**src/rtl/cnn_layer_ctrl.sv**
```systemverilog
// Layer sequencer for the CNN accelerator: latches one layer command, then walks
// weight load, image stream and optional FC phases, reporting done/err.
module cnn_layer_ctrl #(
    parameter int NUM_FILT = 32,
    parameter int FILT_W   = 6,
    parameter int DIM_W    = 5,
    parameter int CNT_W    = 11
) (
    input  logic                clk,
    input  logic                rst,
    input  logic                start_i,
    input  logic [2:0]          op_i,
    input  logic [FILT_W-1:0]   num_filt_i,
    input  logic [DIM_W-1:0]    wdim_i,
    input  logic [CNT_W-1:0]    first_out_i,
    input  logic [CNT_W-1:0]    pu_stop_i,
    input  logic [CNT_W-1:0]    layer_len_i,
    input  logic                w_valid_i,
    output logic                w_ready_o,
    input  logic                conv_finish_i,
    input  logic                fc_finish_i,
    output logic [NUM_FILT-1:0] weight_en_o,
    output logic                pu_en_o,
    output logic                fifo_en_o,
    output logic                conv_en_o,
    output logic                pool_en_o,
    output logic                fc_en_o,
    output logic                busy_o,
    output logic                done_o,
    output logic                err_o,
    output logic [FILT_W-1:0]   filt_idx_o,
    output logic [CNT_W-1:0]    stream_cnt_o
);

    typedef enum logic [2:0] {
        S_IDLE,
        S_LOAD_W,
        S_STREAM,
        S_FC,
        S_DONE
    } state_t;

    localparam logic [2:0]        OP_NOP       = 3'b000;
    localparam logic [2:0]        OP_CONV      = 3'b001;
    localparam logic [2:0]        OP_CONV_POOL = 3'b010;
    localparam logic [2:0]        OP_FC        = 3'b011;
    localparam logic [2:0]        OP_CPF       = 3'b110;
    localparam logic [2:0]        OP_OUT       = 3'b111;
    localparam logic [FILT_W:0]   LP_NF_MAX    = (FILT_W+1)'(NUM_FILT);

    state_t              r_state;
    state_t              w_next_state;
    logic                w_set_err;

    logic [2:0]          r_op;
    logic [FILT_W-1:0]   r_nf;
    logic [DIM_W-1:0]    r_wdim;
    logic [CNT_W-1:0]    r_first_out;
    logic [CNT_W-1:0]    r_pu_stop;
    logic [CNT_W-1:0]    r_len;

    logic [FILT_W-1:0]   r_filt_idx;
    logic [DIM_W-1:0]    r_elem;
    logic [CNT_W-1:0]    r_stream_cnt;
    logic                r_err;

    logic                w_start_acc;
    logic                w_cfg_bad;
    logic                w_load_active;
    logic                w_beat;
    logic                w_last_elem;
    logic                w_last_filt;
    logic [CNT_W-1:0]    w_len_last;
    logic                w_stream_last;
    logic                w_pool_op;

    assign w_start_acc   = (r_state == S_IDLE) && start_i;
    // Conv-class commands are validated from the latched fields in the first LOAD_W cycle.
    assign w_cfg_bad     = (r_nf == '0) || ({1'b0, r_nf} > LP_NF_MAX) || (r_wdim == '0);
    assign w_load_active = (r_state == S_LOAD_W) && !w_cfg_bad;
    assign w_beat        = w_load_active && w_valid_i;
    assign w_last_elem   = (r_elem == (r_wdim - DIM_W'(1)));
    assign w_last_filt   = (r_filt_idx == (r_nf - FILT_W'(1)));
    assign w_len_last    = (r_len == '0) ? '0 : (r_len - CNT_W'(1));
    assign w_stream_last = (r_stream_cnt == w_len_last);
    assign w_pool_op     = (r_op == OP_CONV_POOL) || (r_op == OP_CPF);

    always_comb begin
        w_next_state = r_state;
        w_set_err    = 1'b0;
        case (r_state)
            S_IDLE: begin
                if (start_i) begin
                    case (op_i)
                        OP_CONV, OP_CONV_POOL, OP_CPF: w_next_state = S_LOAD_W;
                        OP_FC:                         w_next_state = S_FC;
                        OP_NOP, OP_OUT:                w_next_state = S_DONE;
                        default: begin
                            w_next_state = S_DONE;
                            w_set_err    = 1'b1;
                        end
                    endcase
                end
            end
            S_LOAD_W: begin
                if (w_cfg_bad) begin
                    w_next_state = S_DONE;
                    w_set_err    = 1'b1;
                end else if (w_beat && w_last_elem && w_last_filt) begin
                    w_next_state = S_STREAM;
                end
            end
            S_STREAM: begin
                if (w_stream_last) begin
                    w_next_state = (r_op == OP_CPF) ? S_FC : S_DONE;
                end
            end
            S_FC: begin
                if (fc_finish_i) begin
                    w_next_state = S_DONE;
                end
            end
            S_DONE:  w_next_state = S_IDLE;
            default: w_next_state = S_IDLE;
        endcase
    end

    always_ff @(posedge clk) begin
        if (rst) begin
            r_state      <= S_IDLE;
            r_filt_idx   <= '0;
            r_elem       <= '0;
            r_stream_cnt <= '0;
            r_err        <= 1'b0;
        end else begin
            r_state <= w_next_state;

            if (w_start_acc) begin
                r_err <= w_set_err;
            end else if (w_set_err) begin
                r_err <= 1'b1;
            end

            case (r_state)
                S_LOAD_W: begin
                    if (w_beat) begin
                        if (w_last_elem) begin
                            r_elem <= '0;
                            if (!w_last_filt) begin
                                r_filt_idx <= r_filt_idx + FILT_W'(1);
                            end
                        end else begin
                            r_elem <= r_elem + DIM_W'(1);
                        end
                    end
                end
                S_STREAM: begin
                    if (!w_stream_last) begin
                        r_stream_cnt <= r_stream_cnt + CNT_W'(1);
                    end
                end
                S_DONE: begin
                    r_filt_idx   <= '0;
                    r_elem       <= '0;
                    r_stream_cnt <= '0;
                end
                default: ;
            endcase
        end
    end

    // Command fields are pure data: captured on an accepted start, never reset.
    always_ff @(posedge clk) begin
        if (w_start_acc) begin
            r_op        <= op_i;
            r_nf        <= num_filt_i;
            r_wdim      <= wdim_i;
            r_first_out <= first_out_i;
            r_pu_stop   <= pu_stop_i;
            r_len       <= layer_len_i;
        end
    end

    assign w_ready_o    = w_load_active;
    assign weight_en_o  = w_load_active ? (NUM_FILT'(1) << r_filt_idx) : '0;
    assign pu_en_o      = (r_state == S_STREAM) && (r_stream_cnt < r_pu_stop);
    assign conv_en_o    = (r_state == S_STREAM) && (r_stream_cnt >= r_first_out);
    assign fifo_en_o    = conv_en_o;
    assign pool_en_o    = (r_state == S_STREAM) && w_pool_op && conv_finish_i;
    assign fc_en_o      = (r_state == S_FC);
    assign busy_o       = (r_state != S_IDLE);
    assign done_o       = (r_state == S_DONE);
    assign err_o        = r_err;
    assign filt_idx_o   = r_filt_idx;
    assign stream_cnt_o = r_stream_cnt;

endmodule

```
**config.mk**
```make
export PLATFORM = ihp-sg13g2
export DESIGN_NAME = cnn_layer_ctrl
export DESIGN_NICKNAME = d
export VERILOG_FILES = /design/src/rtl/cnn_layer_ctrl.sv
export SDC_FILE = /design/constraint.sdc
export NUM_CORES = 1
export LEC_CHECK = 0
export ABC_AREA = 1
export BUFFER_PORTS_ARGS = -buffer_cell sg13g2_buf_2
export CAP_MARGIN = 20
export CELL_PAD_IN_SITES_DETAIL_PLACEMENT = 1
export CELL_PAD_IN_SITES_GLOBAL_PLACEMENT = 1
export CORE_UTILIZATION = 46
export CTS_BUF_LIST = sg13g2_buf_8
export DETAILED_ROUTE_END_ITERATION = 12
export PLACE_DENSITY_LB_ADDON = 0.1
export SLEW_MARGIN = 30
export SYNTH_ARGS = -nofsm -noshare
export SYNTH_HDL_FRONTEND = slang
export SYNTH_SLANG_ARGS = --single-unit
export TNS_END_PERCENT = 30
```
**constraint.sdc**
```tcl
create_clock -name clk -period 4 [get_ports clk]
set_clock_uncertainty 0.05 [all_clocks]
set_input_delay 0.2 -clock clk [delete_from_list [all_inputs] [get_ports clk]]
set_output_delay 0.2 -clock clk [all_outputs]
set_load 0.005 [all_outputs]
```
# Word level (Yosys, flattened, before mapping)
# Index checks and enable logic that the tools add are counted.
[totals]
output_inout_bits = 58
in_bits = 53
wordCells = 96
register_bits = 73
[classes]
muxes = 25
n_addsub = 6
n_reduce_logical = 28
order_cmp = 3
shifts = 1
n_eq_ne = 22
[ops]
columns = ["operator", "count"]
rows = [
  ["$mux 32", 1],
  ["$shl 1x6->32 const A", 1],
  ["$mux 11", 2],
  ["$pmux 11 s2", 1],
  ["$mux 3", 6],
  ["$mux 6", 3],
  ["$eq 3x2->1 const B", 5],
  ["$ne 2x2->1 const B", 7],
  ["$eq 3x3->1 const B", 4],
  ["$pmux 3 s4", 1],
  ["$pmux 6 s2", 1],
  ["$add 11x1->11 const B", 1],
  ["$eq 11x11->1", 1],
  ["$ge 11x11->1", 1],
  ["$logic_not 11->1", 1],
  ["$lt 11x11->1", 1],
  ["$sub 11x1->11 const B", 1],
  ["$mux 5", 2],
  ["$pmux 5 s2", 1],
  ["$logic_and 1x1->1", 9],
  ["$reduce_and 4->1", 2],
  ["$add 6x1->6 const B", 1],
  ["$eq 3x1->1 const B", 2],
  ["$eq 6x6->1", 1],
  ["19 further kinds", 29],
]

# Depth between registers and ports, before layout
# Gate-level depths: netlist (run 1).
[depth]
word_depth = 11
depth_mapped = 17
depth_no_buf = 16

# Worst setup path after synthesis (run 1)
# Ideal clock, no wire load.
[synth_timing]
path_kind = "register -> register"
start = "reg r_len[0]"
end = "reg r_state[0]"
required_time_ns = 3.829
period_less_slack_ns = 1.687
path_stages_with_launch = 18
setup_slack_ns = 2.313
path_buffers = 2
setup_ns = 0.121
arrival_ns = 1.517
cell_sequence = "dfrbpq_1 > nor2_2 > nand4_1 > buf_4 > nor3_2 > nand4_1 > nand2_1 > nand2_2 > nand2_2 > nand2_2 > nor2_2 > nand2_2 > nor2_2 > nand2_2 > nand2_2 > buf_8 > nand3_1 > a21oi_2"
[synth_via]
elab_chain_len = 5
elab_cells_between_ends = 6
cone_classes = "add/sub: 1; eq/ne: 2; mux: 1; reduce/logical: 2"
[synth_lines]
columns = ["element", "line_no", "rtl"]
rows = [
  ["start: declaration", "60", "logic [CNT_W-1:0] r_len;"],
  ["start signal: assignment", "180", "r_len <= layer_len_i;"],
  ["$sub 11x1->11 / $logic_not 11->1 (equally long branches)", "84", "assign w_len_last = (r_len == '0) ? '0 : (r_len - CNT_W'(1));"],
  ["$mux 11 (*)", "84", ""],
  ["$eq 11x11->1 (*)", "85", "assign w_stream_last = (r_stream_cnt == w_len_last);"],
  ["$ne 2x2->1 (no line) (*)", "-", ""],
  ["$reduce_and 4->1 (no line) (*)", "-", ""],
  ["end signal: assignment", "136", "r_state <= w_next_state;"],
  ["end: declaration", "51", "state_t r_state;"],
]
# Mark *: on every way between the ends. The rest lies on a longest branch, timed or not.
# A chain may end at the register's enable or synchronous reset.

# Final worst setup path (run 1)
[layout_timing]
start = "reg r_len[0]"
end = "reg r_state[1]"
# Same word-level chain as after synthesis.

==> flow_summary.json, run 1 <==
{
  "nFillCells": 1270,
  "drt-total-wl_um": 19100,
  "place_hpwl_um": 15700,
  "unrepaired_setup_endpoints_after_global_routing": "false",
  "cts_inserted_buffers": 17,
  "n_tap_cell": 0,
  "final_hold_viols": 0,
  "worst_hold_stages": 3,
  "setup.reg_to_reg.worst_slack_ns": 1.68,
  "status": "finished, violations left",
  "pin_count_of_the_biggest_net_entering_global_routing": 17,
  "final_period_minus_worst_setup_slack_ns": 2.32,
  "slew_headroom": 0.880,
  "postCtsSetupRepairBufs": 0,
  "dr_total_vias": 4215,
  "antennaDiodeCount": 0,
  "cts_buffer_depth": 2,
  "initial_core_util": 0.474,
  "detail_route.wl_per_cell_um": 24.7,
  "clock.fmax_ghz": 0.432,
  "timing.max_cap.violations": 0,
  "critical_path_class": "flop to flop",
  "synth_sequential_area_ratio": 0.447,
  "drt_first_iter_violations": 206,
  "postLayoutCellArea_sq_um": 9920,
  "hold_end": "r_len[10]$_DFFE_PP_",
  "setup_violations": 0,
  "antenna_found_initial": 0,
  "quantity_of_i_o_buffers_inserted_on_ports": 110,
  "drtAntennaViolNets": 0,
  "postCtsResizedCells": 0,
  "dr.pass1.iters": 4,
  "tightest_slew_ns": 0.301,
  "cp_max_fo": 8,
  "cts_tree": "done",
  "top_layer": "Metal4",
  "yosys-top-cells-area": "dfrbpq_1 45%, nand2_1 7.8%, nor2_1 6.9%, o21ai_1 5.3%, mux2_1 5.0%",
  "drt-metal2-wl_um": 10800,
  "h-tree-depth": 4,
  "cts_hold_buffers": 0,
  "metal4_length_um": 419,
  "fp.dieW_um": 167,
  "tns_ns": 0,
  "layout-area-overhead-vs-synth_pct": 23.9,
  "routed-wl-metal3_um": 7820,
  "placement.cell_area_sq_um": 9480,
  "worst_reg2reg_path_endpoint": "r_state[1]$_SDFFE_PP0P_",
  "synth_cell_type_count": 31,
  "placeableCoreArea_sq_um": 16900,
  "synth_top_cells_by_count": "86 x nand2_1, 76 x nor2_1, 73 x dfrbpq_1",
  "clk_latency_ns": 0.23,
  "timing.rr.start": "r_len[0]$_DFFE_PP_",
  "die_height_um": 167,
  "timing.reg2reg.worst_path_depth": 16,
  "max-vdd-ir-drop_uv": 6850,
  "track_usage": 0.0940,
  "ys_warn_count": 1,
  "power_leakage_nw": 392,
  "vias_in_the_first_global_route": 4554,
  "failing_checks": "fanout limit",
  "drv_fanout": 1,
  "clk_pin_slew_ns": 0.03,
  "worst_min_path_class": "input port to flop",
  "ys_ff_latch": 73,
  "synthesis.instances": 566,
  "worst_hold_launch": "layer_len_i[10]",
  "synth_top_flop_cell": "dfrbpq_1",
  "grt_pass1_wl_um": 30400,
  "die-area_sq_um": 27900,
  "numClockSinks": 73,
  "power.density_cell_area_nw_per_um2": 287,
  "nets": 820,
  "post_route_cells_drive_above_1_share": 0.196,
  "synth_most_common_cell": "nand2_1",
  "via_count_normalized_by_instance_count": 5.46,
  "grt_remaining_overflow": 0,
  "setup.worst_path.end_class": "flop",
  "synthesis.area_sq_um": 8010,
  "worstPathArrival_ns": 2.37,
  "critical_path_required_ns": 4.05,
  "remaining_drc_errors": 0,
  "synthDominantAreaCellType": "dfrbpq_1",
  "final.period_utilization": 0.579,
  "syn-mean-instance-area_sq_um": 14.1,
  "power.total_mw": 2.85,
  "place_congestion": 0.495,
  "design.portCount": 111,
  "timing.critical_path.from_type": "flop",
  "clock_tree.root_cell": "buf_8",
  "report.final.slew_viol_count": 0,
  "synth_largest_type_area_fraction": 0.447,
  "cell_rows": 34
}
## kinds of logic after synthesis
kind of cell,Yosys count,synth area share
AO/OA/AOI/OAI,89,0.106
XOR/XNOR,26,0.0471
buffers and inverters,91,0.0734
flip-flops,73,0.447
multiplexers,23,0.0524
other,1,0.000907
AND/OR/NAND/NOR,263,0.273
## metal layers
metal | vias to the layer above | global-route usage
Metal5 | - | 0
Metal2 | 1895 | 0.252
Metal3 | 65 | 0.136
Metal1 | 2255 | -
Metal4 | 0 | 0.00262
## worst max path at each step
stage / endpoint / startpoint / cells after the start / slack, ns
5_1_grt: r_state[1]$_SDFFE_PP0P_ / r_len[0]$_DFFE_PP_ / 16 / 1.39
4_1_cts: r_state[1]$_SDFFE_PP0P_ / r_len[0]$_DFFE_PP_ / 16 / 1.67
2_1_floorplan: r_state[0]$_SDFFE_PP0P_ / r_len[0]$_DFFE_PP_ / 17 / 2.31
6_report: r_state[1]$_SDFFE_PP0P_ / r_len[0]$_DFFE_PP_ / 16 / 1.68
3_3_place_gp: r_state[1]$_SDFFE_PP0P_ / r_len[0]$_DFFE_PP_ / 16 / 1.87
3_5_place_dp: r_state[1]$_SDFFE_PP0P_ / r_len[0]$_DFFE_PP_ / 16 / 1.70
## per-stage QoR
step           std cells  utilization  hold slack, ns  setup slack [ns]
2_1_floorplan        638            -           0.221              2.31
3_3_place_gp         748        0.561           0.237              1.87
3_5_place_dp         748        0.561           0.243              1.70
4_1_cts              772        0.587          0.0850              1.67
5_1_grt              772        0.587          0.0863              1.39
6_report             772        0.587          0.0945              1.68
## layout make-up
| cell class | count | area (sq um) | area share |
|---|---|---|---|
| inverters | 67 | 368 | 0.0371 |
| flip-flops and latches | 73 | 3580 | 0.361 |
| clock inverters | 7 | 38.1 | 0.00384 |
| tie cells | 73 | 530 | 0.0534 |
| multi-input cells | 401 | 3830 | 0.387 |
| clock buffers | 17 | 401 | 0.0404 |
| repair buffers | 134 | 1170 | 0.118 |
## state kept, by name, summed over array words and instances, names as in the netlist
register      count
r_pu_stop        11
r_elem            5
err_o             1
filt_idx_o        6
stream_cnt_o     11
r_state           3
r_nf              6
r_wdim            5
r_op              3
r_first_out      11
r_len            11
## layout by cell type, fill, tap and decap left out, types with 3 or more instances in the layout
cell type | synthesis | routed
nand2_1 | 86 | 86
o21ai_1 | 47 | 47
nand3_1 | 26 | 26
nor4_1 | 5 | 5
buf_1 | 19 | 24
dfrbpq_1 | 73 | 73
tiehi | 1 | 73
buf_8 | 1 | 17
buf_2 | 0 | 110
nor2_1 | 76 | 76
nand4_1 | 14 | 14
nand2_2 | 8 | 8
a21oi_1 | 26 | 26
a22oi_1 | 12 | 12
mux2_1 | 22 | 22
nor2b_1 | 6 | 6
inv_1 | 65 | 72
nand2b_1 | 7 | 7
xnor2_1 | 24 | 24
and2_1 | 3 | 3
nor3_1 | 20 | 20
nor2_2 | 7 | 7
## where the power goes
part	internal (mW)	switching, mW	total (mW)
Sequential	1.34	0.134	1.48
Clock	0.314	0.207	0.522
Combinational	0.363	0.489	0.852
## critical path, stage by stage (launching register included)
cell and delay (ns):
dfrbpq_1 0.23, nor2_2 0.12, nand4_1 0.29, nor4_2 0.18, nand4_1 0.23, buf_1 0.19, nand2_1 0.09, nor2_1 0.05
nor2b_1 0.08, nand2_2 0.07, nor2_2 0.07, nand2_2 0.09, nand2_2 0.07, buf_1 0.15, nand2_1 0.09, nand2_1 0.05
nor2b_1 0.09
Power figures use the tool's default switching activity.
==> run 2: changes to the inputs <==
--- a/config.mk
+++ b/config.mk
@@ -10,7 +10,7 @@
 export CAP_MARGIN = 20
 export CELL_PAD_IN_SITES_DETAIL_PLACEMENT = 1
 export CELL_PAD_IN_SITES_GLOBAL_PLACEMENT = 1
-export CORE_UTILIZATION = 46
+export CORE_UTILIZATION = 39
 export CTS_BUF_LIST = sg13g2_buf_8
 export DETAILED_ROUTE_END_ITERATION = 12
 export PLACE_DENSITY_LB_ADDON = 0.1
==> constraint.sdc (replaced) <==
create_clock -name clk -period 2 [get_ports clk]
set_clock_uncertainty 0.05 [all_clocks]
set_input_delay 0.1 -clock clk [delete_from_list [all_inputs] [get_ports clk]]
set_output_delay 0.1 -clock clk [all_outputs]
set_load 0.005 [all_outputs]
==> run 2 against run 1 <==
  * The run still ends with fanout limit unresolved
  * Count of clock-buffer cells in the layout did not move
  * Via count rose by 6.8%
  * Worst setup slack got worse by 1.6 ns
  * Cell area rose by 9.1%
  * Clock power rose by 100%
  * Critical path depth rose by 2
  * Sequential power rose by 99%
  * Core utilization fell by 4.4 points
  * Flip-flop and latch count did not move
  * Die area rose by 14%
  * Combinational power rose by 120%
  * Non-clock buffer count rose by 70
  * Highest routed layer unchanged
==> flow_summary.json, run 2 (same netlist as run 1, synthesis figures left out) <==
{
  "setup.worst_path.end_class": "flop",
  "unrepaired_setup_endpoints_after_global_routing": "true",
  "drt-total-wl_um": 20700,
  "power_leakage_nw": 546,
  "die-area_sq_um": 31800,
  "layout_commonest_cell": "buf_2",
  "final_hold_viols": 0,
  "place_hpwl_um": 16000,
  "tightest_slew_ns": 0.262,
  "die_height_um": 178,
  "fin_worst_hold_slack_ns": 0.0168,
  "cts_tree": "done",
  "layout-area-overhead-vs-synth_pct": 35.2,
  "report.final.slew_viol_count": 0,
  "placement.setup.worst_slack_ns": -0.0278,
  "critical_path_required_ns": 2.05,
  "netSwitchingFraction": 0.292,
  "p_switching_mw": 1.72,
  "n_tap_cell": 0,
  "detail_route.wl_per_cell_um": 24.6,
  "via_count_normalized_by_instance_count": 5.35,
  "power.sequential.fraction": 0.500,
  "post_route_cells_drive_above_1_share": 0.211,
  "grt_remaining_overflow": 0,
  "timing.critical_path.from_type": "flop",
  "timing.max_cap.violations": 0,
  "quantity_of_i_o_buffers_inserted_on_ports": 110,
  "clk_latency_ns": 0.23,
  "power.total_mw": 5.91,
  "commonest_cells_after_routing_fill_and_taps_aside": "116 x buf_2, 78 x nand2_1, 75 x nor2_1",
  "max-vdd-ir-drop_uv": 8300,
  "dr_total_vias": 4502,
  "failing_checks": "fanout limit",
  "slew_headroom": 0.895,
  "drt-metal2-wl_um": 11100,
  "drtAntennaViolNets": 0,
  "final.period_utilization": 0.982,
  "setup_violations": 0,
  "status": "finished, violations left",
  "clock_tree.root_cell": "buf_8",
  "power.internal_mw": 4.18,
  "critical_path_class": "flop to flop",
  "cts_inserted_buffers": 17,
  "post-route-worst-setup-slack_ns": 0.0354,
  "drv_fanout": 1,
  "nets": 890,
  "h-tree-depth": 4,
  "clock_power_share": 0.177,
  "vias_in_the_first_global_route": 4772,
  "drt_first_iter_violations": 227,
  "worst_min_path_class": "input port to flop",
  "initial_core_util": 0.401,
  "postLayoutCellArea_sq_um": 10800,
  "clock.fmax_ghz": 0.509,
  "metal4_length_um": 394,
  "final_period_minus_worst_setup_slack_ns": 1.96,
  "routed-wl-metal3_um": 9220,
  "antenna_found_initial": 0,
  "dr.pass1.iters": 4,
  "cts_buffer_depth": 2,
  "design.portCount": 111,
  "antennaDiodeCount": 0,
  "placeableCoreArea_sq_um": 19900,
  "grt_pass1_wl_um": 32000,
  "pin_count_of_the_biggest_net_entering_global_routing": 17,
  "numClockSinks": 73,
  "clk_pin_slew_ns": 0.03,
  "track_usage": 0.0885,
  "share_comb_of_total_power": 0.323,
  "power.density_cell_area_nw_per_um2": 546,
  "cp_max_fo": 7,
  "tns_ns": 0,
  "cell_rows": 37,
  "worstPathArrival_ns": 2.01,
  "fp.dieW_um": 178,
  "place_congestion": 0.514,
  "placement.cell_area_sq_um": 9590,
  "remaining_drc_errors": 0
}
## run 2: cell types whose count changed in the layout (fill, tap and decap cells not counted), sizes merged
cell	change
buf	+39
dlygate4sd3	+31
## run 2: power groups by stage
stage / clock network (mW) / logic (mW) / registers [mW]
finish: 1.05 / 1.91 / 2.95
detailed placement: 0 / 1.72 / 2.97
global placement: 0 / 1.66 / 2.94
floorplan: 0 / 1.29 / 2.88
global route: 1.13 / 2.14 / 3.01
CTS: 1.07 / 1.78 / 2.96
## run 2: routing by layer
layer,vias to the layer above,part of all wire,track usage
Metal5,-,0,0
Metal1,2386,-,-
Metal3,68,0.44,0.142
Metal2,2048,0.54,0.220
Metal4,0,0.019,0
## run 2: final cells by class
type	count	area [sq um]
clock inverters	7	38.1
clock buffers	17	401
inverters	67	368
fillers	1438	9120
tie cells	73	530
repair buffers	204	2010
flip-flops and latches	73	3580
multi-input cells	401	3890
## run 2: worst paths after layout
| check | from | endpoint | slack, ns | depth (start not counted) |
|---|---|---|---|---|
| max | r_len[1]$_DFFE_PP_ | stream_cnt_o[0]$_SDFFE_PP0P_ | 0.04 | 18 |
| min | first_out_i[9] | r_first_out[9]$_DFFE_PP_ | 0.02 | 2 |
| max reg2reg | r_len[1]$_DFFE_PP_ | stream_cnt_o[0]$_SDFFE_PP0P_ | 0.04 | 18 |
| min reg2reg | r_op[2]$_DFFE_PP_ | r_op[2]$_DFFE_PP_ | 0.25 | 2 |
## run 2: worst max-delay path: stages (launching register included)
cell	delay [ns]
dfrbpq_2	0.20
nor2_2	0.07
nand4_1	0.11
buf_4	0.12
nor4_2	0.13
buf_1	0.10
buf_1	0.07
buf_1	0.07
nand4_1	0.14
nand2_1	0.08
nand2_1	0.07
a21oi_2	0.09
nand2_2	0.07
nor2_2	0.05
nand2_2	0.07
nand2_2	0.08
buf_4	0.13
nor2_1	0.05
nor3_1	0.09
## run 2: repair_timing
item	4_1_cts	5_1_grt
endpoints found under the hold margin	22	9
hold buffers	22	9
endpoints found under the setup margin	34	46
setup buffers	7	17
pin swaps	3	9
resized for setup	4	21
## run 2: through the flow
step            util  cells
5_1_grt        0.543    842
2_1_floorplan      -    638
3_5_place_dp   0.481    763
6_report       0.543    842
3_3_place_gp   0.481    763
4_1_cts        0.525    816
==> run 3: changes to the inputs <==
--- a/config.mk
+++ b/config.mk
@@ -6,13 +6,13 @@
 export NUM_CORES = 1
 export LEC_CHECK = 0
 export ABC_AREA = 1
-export BUFFER_PORTS_ARGS = -buffer_cell sg13g2_buf_2
 export CAP_MARGIN = 20
 export CELL_PAD_IN_SITES_DETAIL_PLACEMENT = 1
 export CELL_PAD_IN_SITES_GLOBAL_PLACEMENT = 1
-export CORE_UTILIZATION = 39
+export CORE_UTILIZATION = 44
 export CTS_BUF_LIST = sg13g2_buf_8
 export DETAILED_ROUTE_END_ITERATION = 12
+export DONT_BUFFER_PORTS = 1
 export PLACE_DENSITY_LB_ADDON = 0.1
 export SLEW_MARGIN = 30
 export SYNTH_ARGS = -nofsm -noshare
==> run 3 against run 2 <==
  * Count of clock-buffer cells in the layout unchanged
  * Highest routed layer unchanged
  * First-iteration DRC count down 32%
  * Final cell count down 13%
  * Flip-flop and latch count unchanged
  * Sequential power about the same
  * Via count down 8.7%
  * Die area down 9.2%
  * Largest power group unchanged
  * Largest cell class unchanged
  * Critical path type unchanged
  * Combinational power down 6%
  * The run still ends with fanout limit unresolved
  * Critical path depth up 1
  * Cell area down 7.5%
==> flow_summary.json, run 3 (same netlist as run 1, synthesis figures left out) <==
{
  "total_placed_cells_including_tap_cells": 646,
  "drt-metal2-wl_um": 10300,
  "grt_remaining_overflow": 0,
  "drtAntennaViolNets": 0,
  "power.density_cell_area_nw_per_um2": 578,
  "drt-total-wl_um": 18800,
  "post_route_cells_drive_above_1_share": 0.0898,
  "share_comb_of_total_power": 0.311,
  "clock_power_share": 0.180,
  "worstPathArrival_ns": 2.01,
  "final_hold_viols": 0,
  "grt_pass1_wl_um": 29100,
  "detail_route.wl_per_cell_um": 25.5,
  "via_count_normalized_by_instance_count": 5.59,
  "track_usage": 0.0886,
  "worst_min_path_class": "input port to flop",
  "max-vdd-ir-drop_uv": 4880,
  "cts_tree": "done",
  "n_tap_cell": 0,
  "clk_pin_slew_ns": 0.03,
  "placement.cell_area_sq_um": 8540,
  "power.total_mw": 5.78,
  "cell_rows": 35,
  "place_congestion": 0.510,
  "dr_total_vias": 4109,
  "final_period_minus_worst_setup_slack_ns": 1.96,
  "antennaDiodeCount": 0,
  "critical_path_class": "flop to flop",
  "final.period_utilization": 0.979,
  "power.internal_mw": 4.12,
  "vias_in_the_first_global_route": 4305,
  "clk_latency_ns": 0.23,
  "power.sequential.fraction": 0.508,
  "pin_count_of_the_biggest_net_entering_global_routing": 17,
  "die_height_um": 170,
  "report.final.slew_viol_count": 0,
  "setup.worst_path.end_class": "flop",
  "postLayoutCellArea_sq_um": 10000,
  "fp.dieW_um": 170,
  "initial_core_util": 0.450,
  "remaining_drc_errors": 0,
  "slew_headroom": 0.881,
  "drv_fanout": 1,
  "drt_first_iter_violations": 154,
  "quantity_of_i_o_buffers_inserted_on_ports": 0,
  "tns_ns": 0,
  "die-area_sq_um": 28900,
  "cts_buffer_depth": 2,
  "antenna_found_initial": 0,
  "status": "finished, violations left",
  "place_hpwl_um": 14400,
  "tightest_slew_ns": 0.297,
  "placeableCoreArea_sq_um": 17800,
  "timing.critical_path.from_type": "flop",
  "cp_max_fo": 8,
  "h-tree-depth": 4,
  "timing.max_cap.violations": 0,
  "nets": 783,
  "netSwitchingFraction": 0.288,
  "critical_path_required_ns": 2.05,
  "failing_checks": "fanout limit",
  "layout-area-overhead-vs-synth_pct": 25.0,
  "commonest_cells_after_routing_fill_and_taps_aside": "83 x nand2_1, 74 x nor2_1, 73 x tiehi",
  "setup_violations": 0,
  "clock.fmax_ghz": 0.511,
  "cts_inserted_buffers": 17,
  "p_switching_mw": 1.67,
  "layout_commonest_cell": "nand2_1",
  "routed-wl-metal3_um": 8140,
  "dr.pass1.iters": 4,
  "numClockSinks": 73,
  "clock_tree.root_cell": "buf_8",
  "design.portCount": 111,
  "unrepaired_setup_endpoints_after_global_routing": "true",
  "metal4_length_um": 270,
  "power_leakage_nw": 464,
  "stdcell_count": 735
}
run 3: cell count changes in the layout (fill, tap and decap cells not counted), sizes merged:
cell,change
dlygate4sd3,+18
buf,-125
run 3: area by class of cell:
cell class                      count  area (sq um)
Fill cell                        1254          7770
Multi-Input combinational cell    401          3880
Sequential cell                    73          3580
Timing Repair Buffer               97          1200
Tie cell                           73           530
Clock buffer                       17           401
Inverter                           67           376
Clock inverter                      7          38.1
run 3: stage by stage:
stage	utilization	hold slack [ns]	worst slack (ns)
6_report	0.563	0.0283	0.0426
5_1_grt	0.563	0.0154	-0.105
4_1_cts	0.552	0.0129	0.0161
3_5_place_dp	0.480	0.111	-0.0756
3_3_place_gp	0.480	0.110	0.0970
2_1_floorplan	-	0.149	0.313
run 3: final timing paths:
| path | from | to | slack (ns) | cells past startpoint |
|---|---|---|---|---|
| worst max-delay path | r_len[0]$_DFFE_PP_ | stream_cnt_o[2]$_SDFFE_PP0P_ | 0.04 | 19 |
| worst min-delay path | rst | filt_idx_o[3]$_SDFFE_PP0P_ | 0.03 | 3 |
| worst max register to register | r_len[0]$_DFFE_PP_ | stream_cnt_o[2]$_SDFFE_PP0P_ | 0.04 | 19 |
| worst min register to register | r_op[1]$_DFFE_PP_ | r_op[1]$_DFFE_PP_ | 0.26 | 2 |
run 3: metal layers:
metal / share of wire / GRT usage / vias up
Metal5: 0 / 0 / -
Metal4: 0.014 / 0.00206 / 0
Metal3: 0.43 / 0.141 / 53
Metal2: 0.55 / 0.220 / 1885
Metal1: - / - / 2171
run 3: power by group through the flow:
stage | clock network, mW | registers (mW) | logic (mW)
after global routing | 1.12 | 2.99 | 2.03
after global placement | 0 | 2.93 | 1.57
after CTS | 1.07 | 2.94 | 1.72
after detailed placement | 0 | 2.95 | 1.63
after floorplan | 0 | 2.88 | 1.29
final | 1.04 | 2.94 | 1.80
run 3: critical path, stage by stage, from the launching register on:
cell and delay [ns]:
dfrbpq_2 0.19, nor2_2 0.08, nand4_1 0.10, buf_2 0.11, buf_2 0.08, nor3_2 0.11
nand4_1 0.16, buf_1 0.12, nand2_1 0.05, nand2_2 0.05, nand2_2 0.04, nand2_2 0.05
nor2_2 0.06, nand2_2 0.05, nor2_2 0.06, nand2_2 0.07, nand2_2 0.12, buf_8 0.11
o21ai_1 0.07, nor2_1 0.08
run 3: timing repair:
item                       in CTS  in global routing
pin swaps                       2                 13
hold endpoints to repair       55                  0
setup endpoints to repair      27                 34
setup buffers                   2                 14
gates resized for setup         4                 23
hold buffers                   49                  0
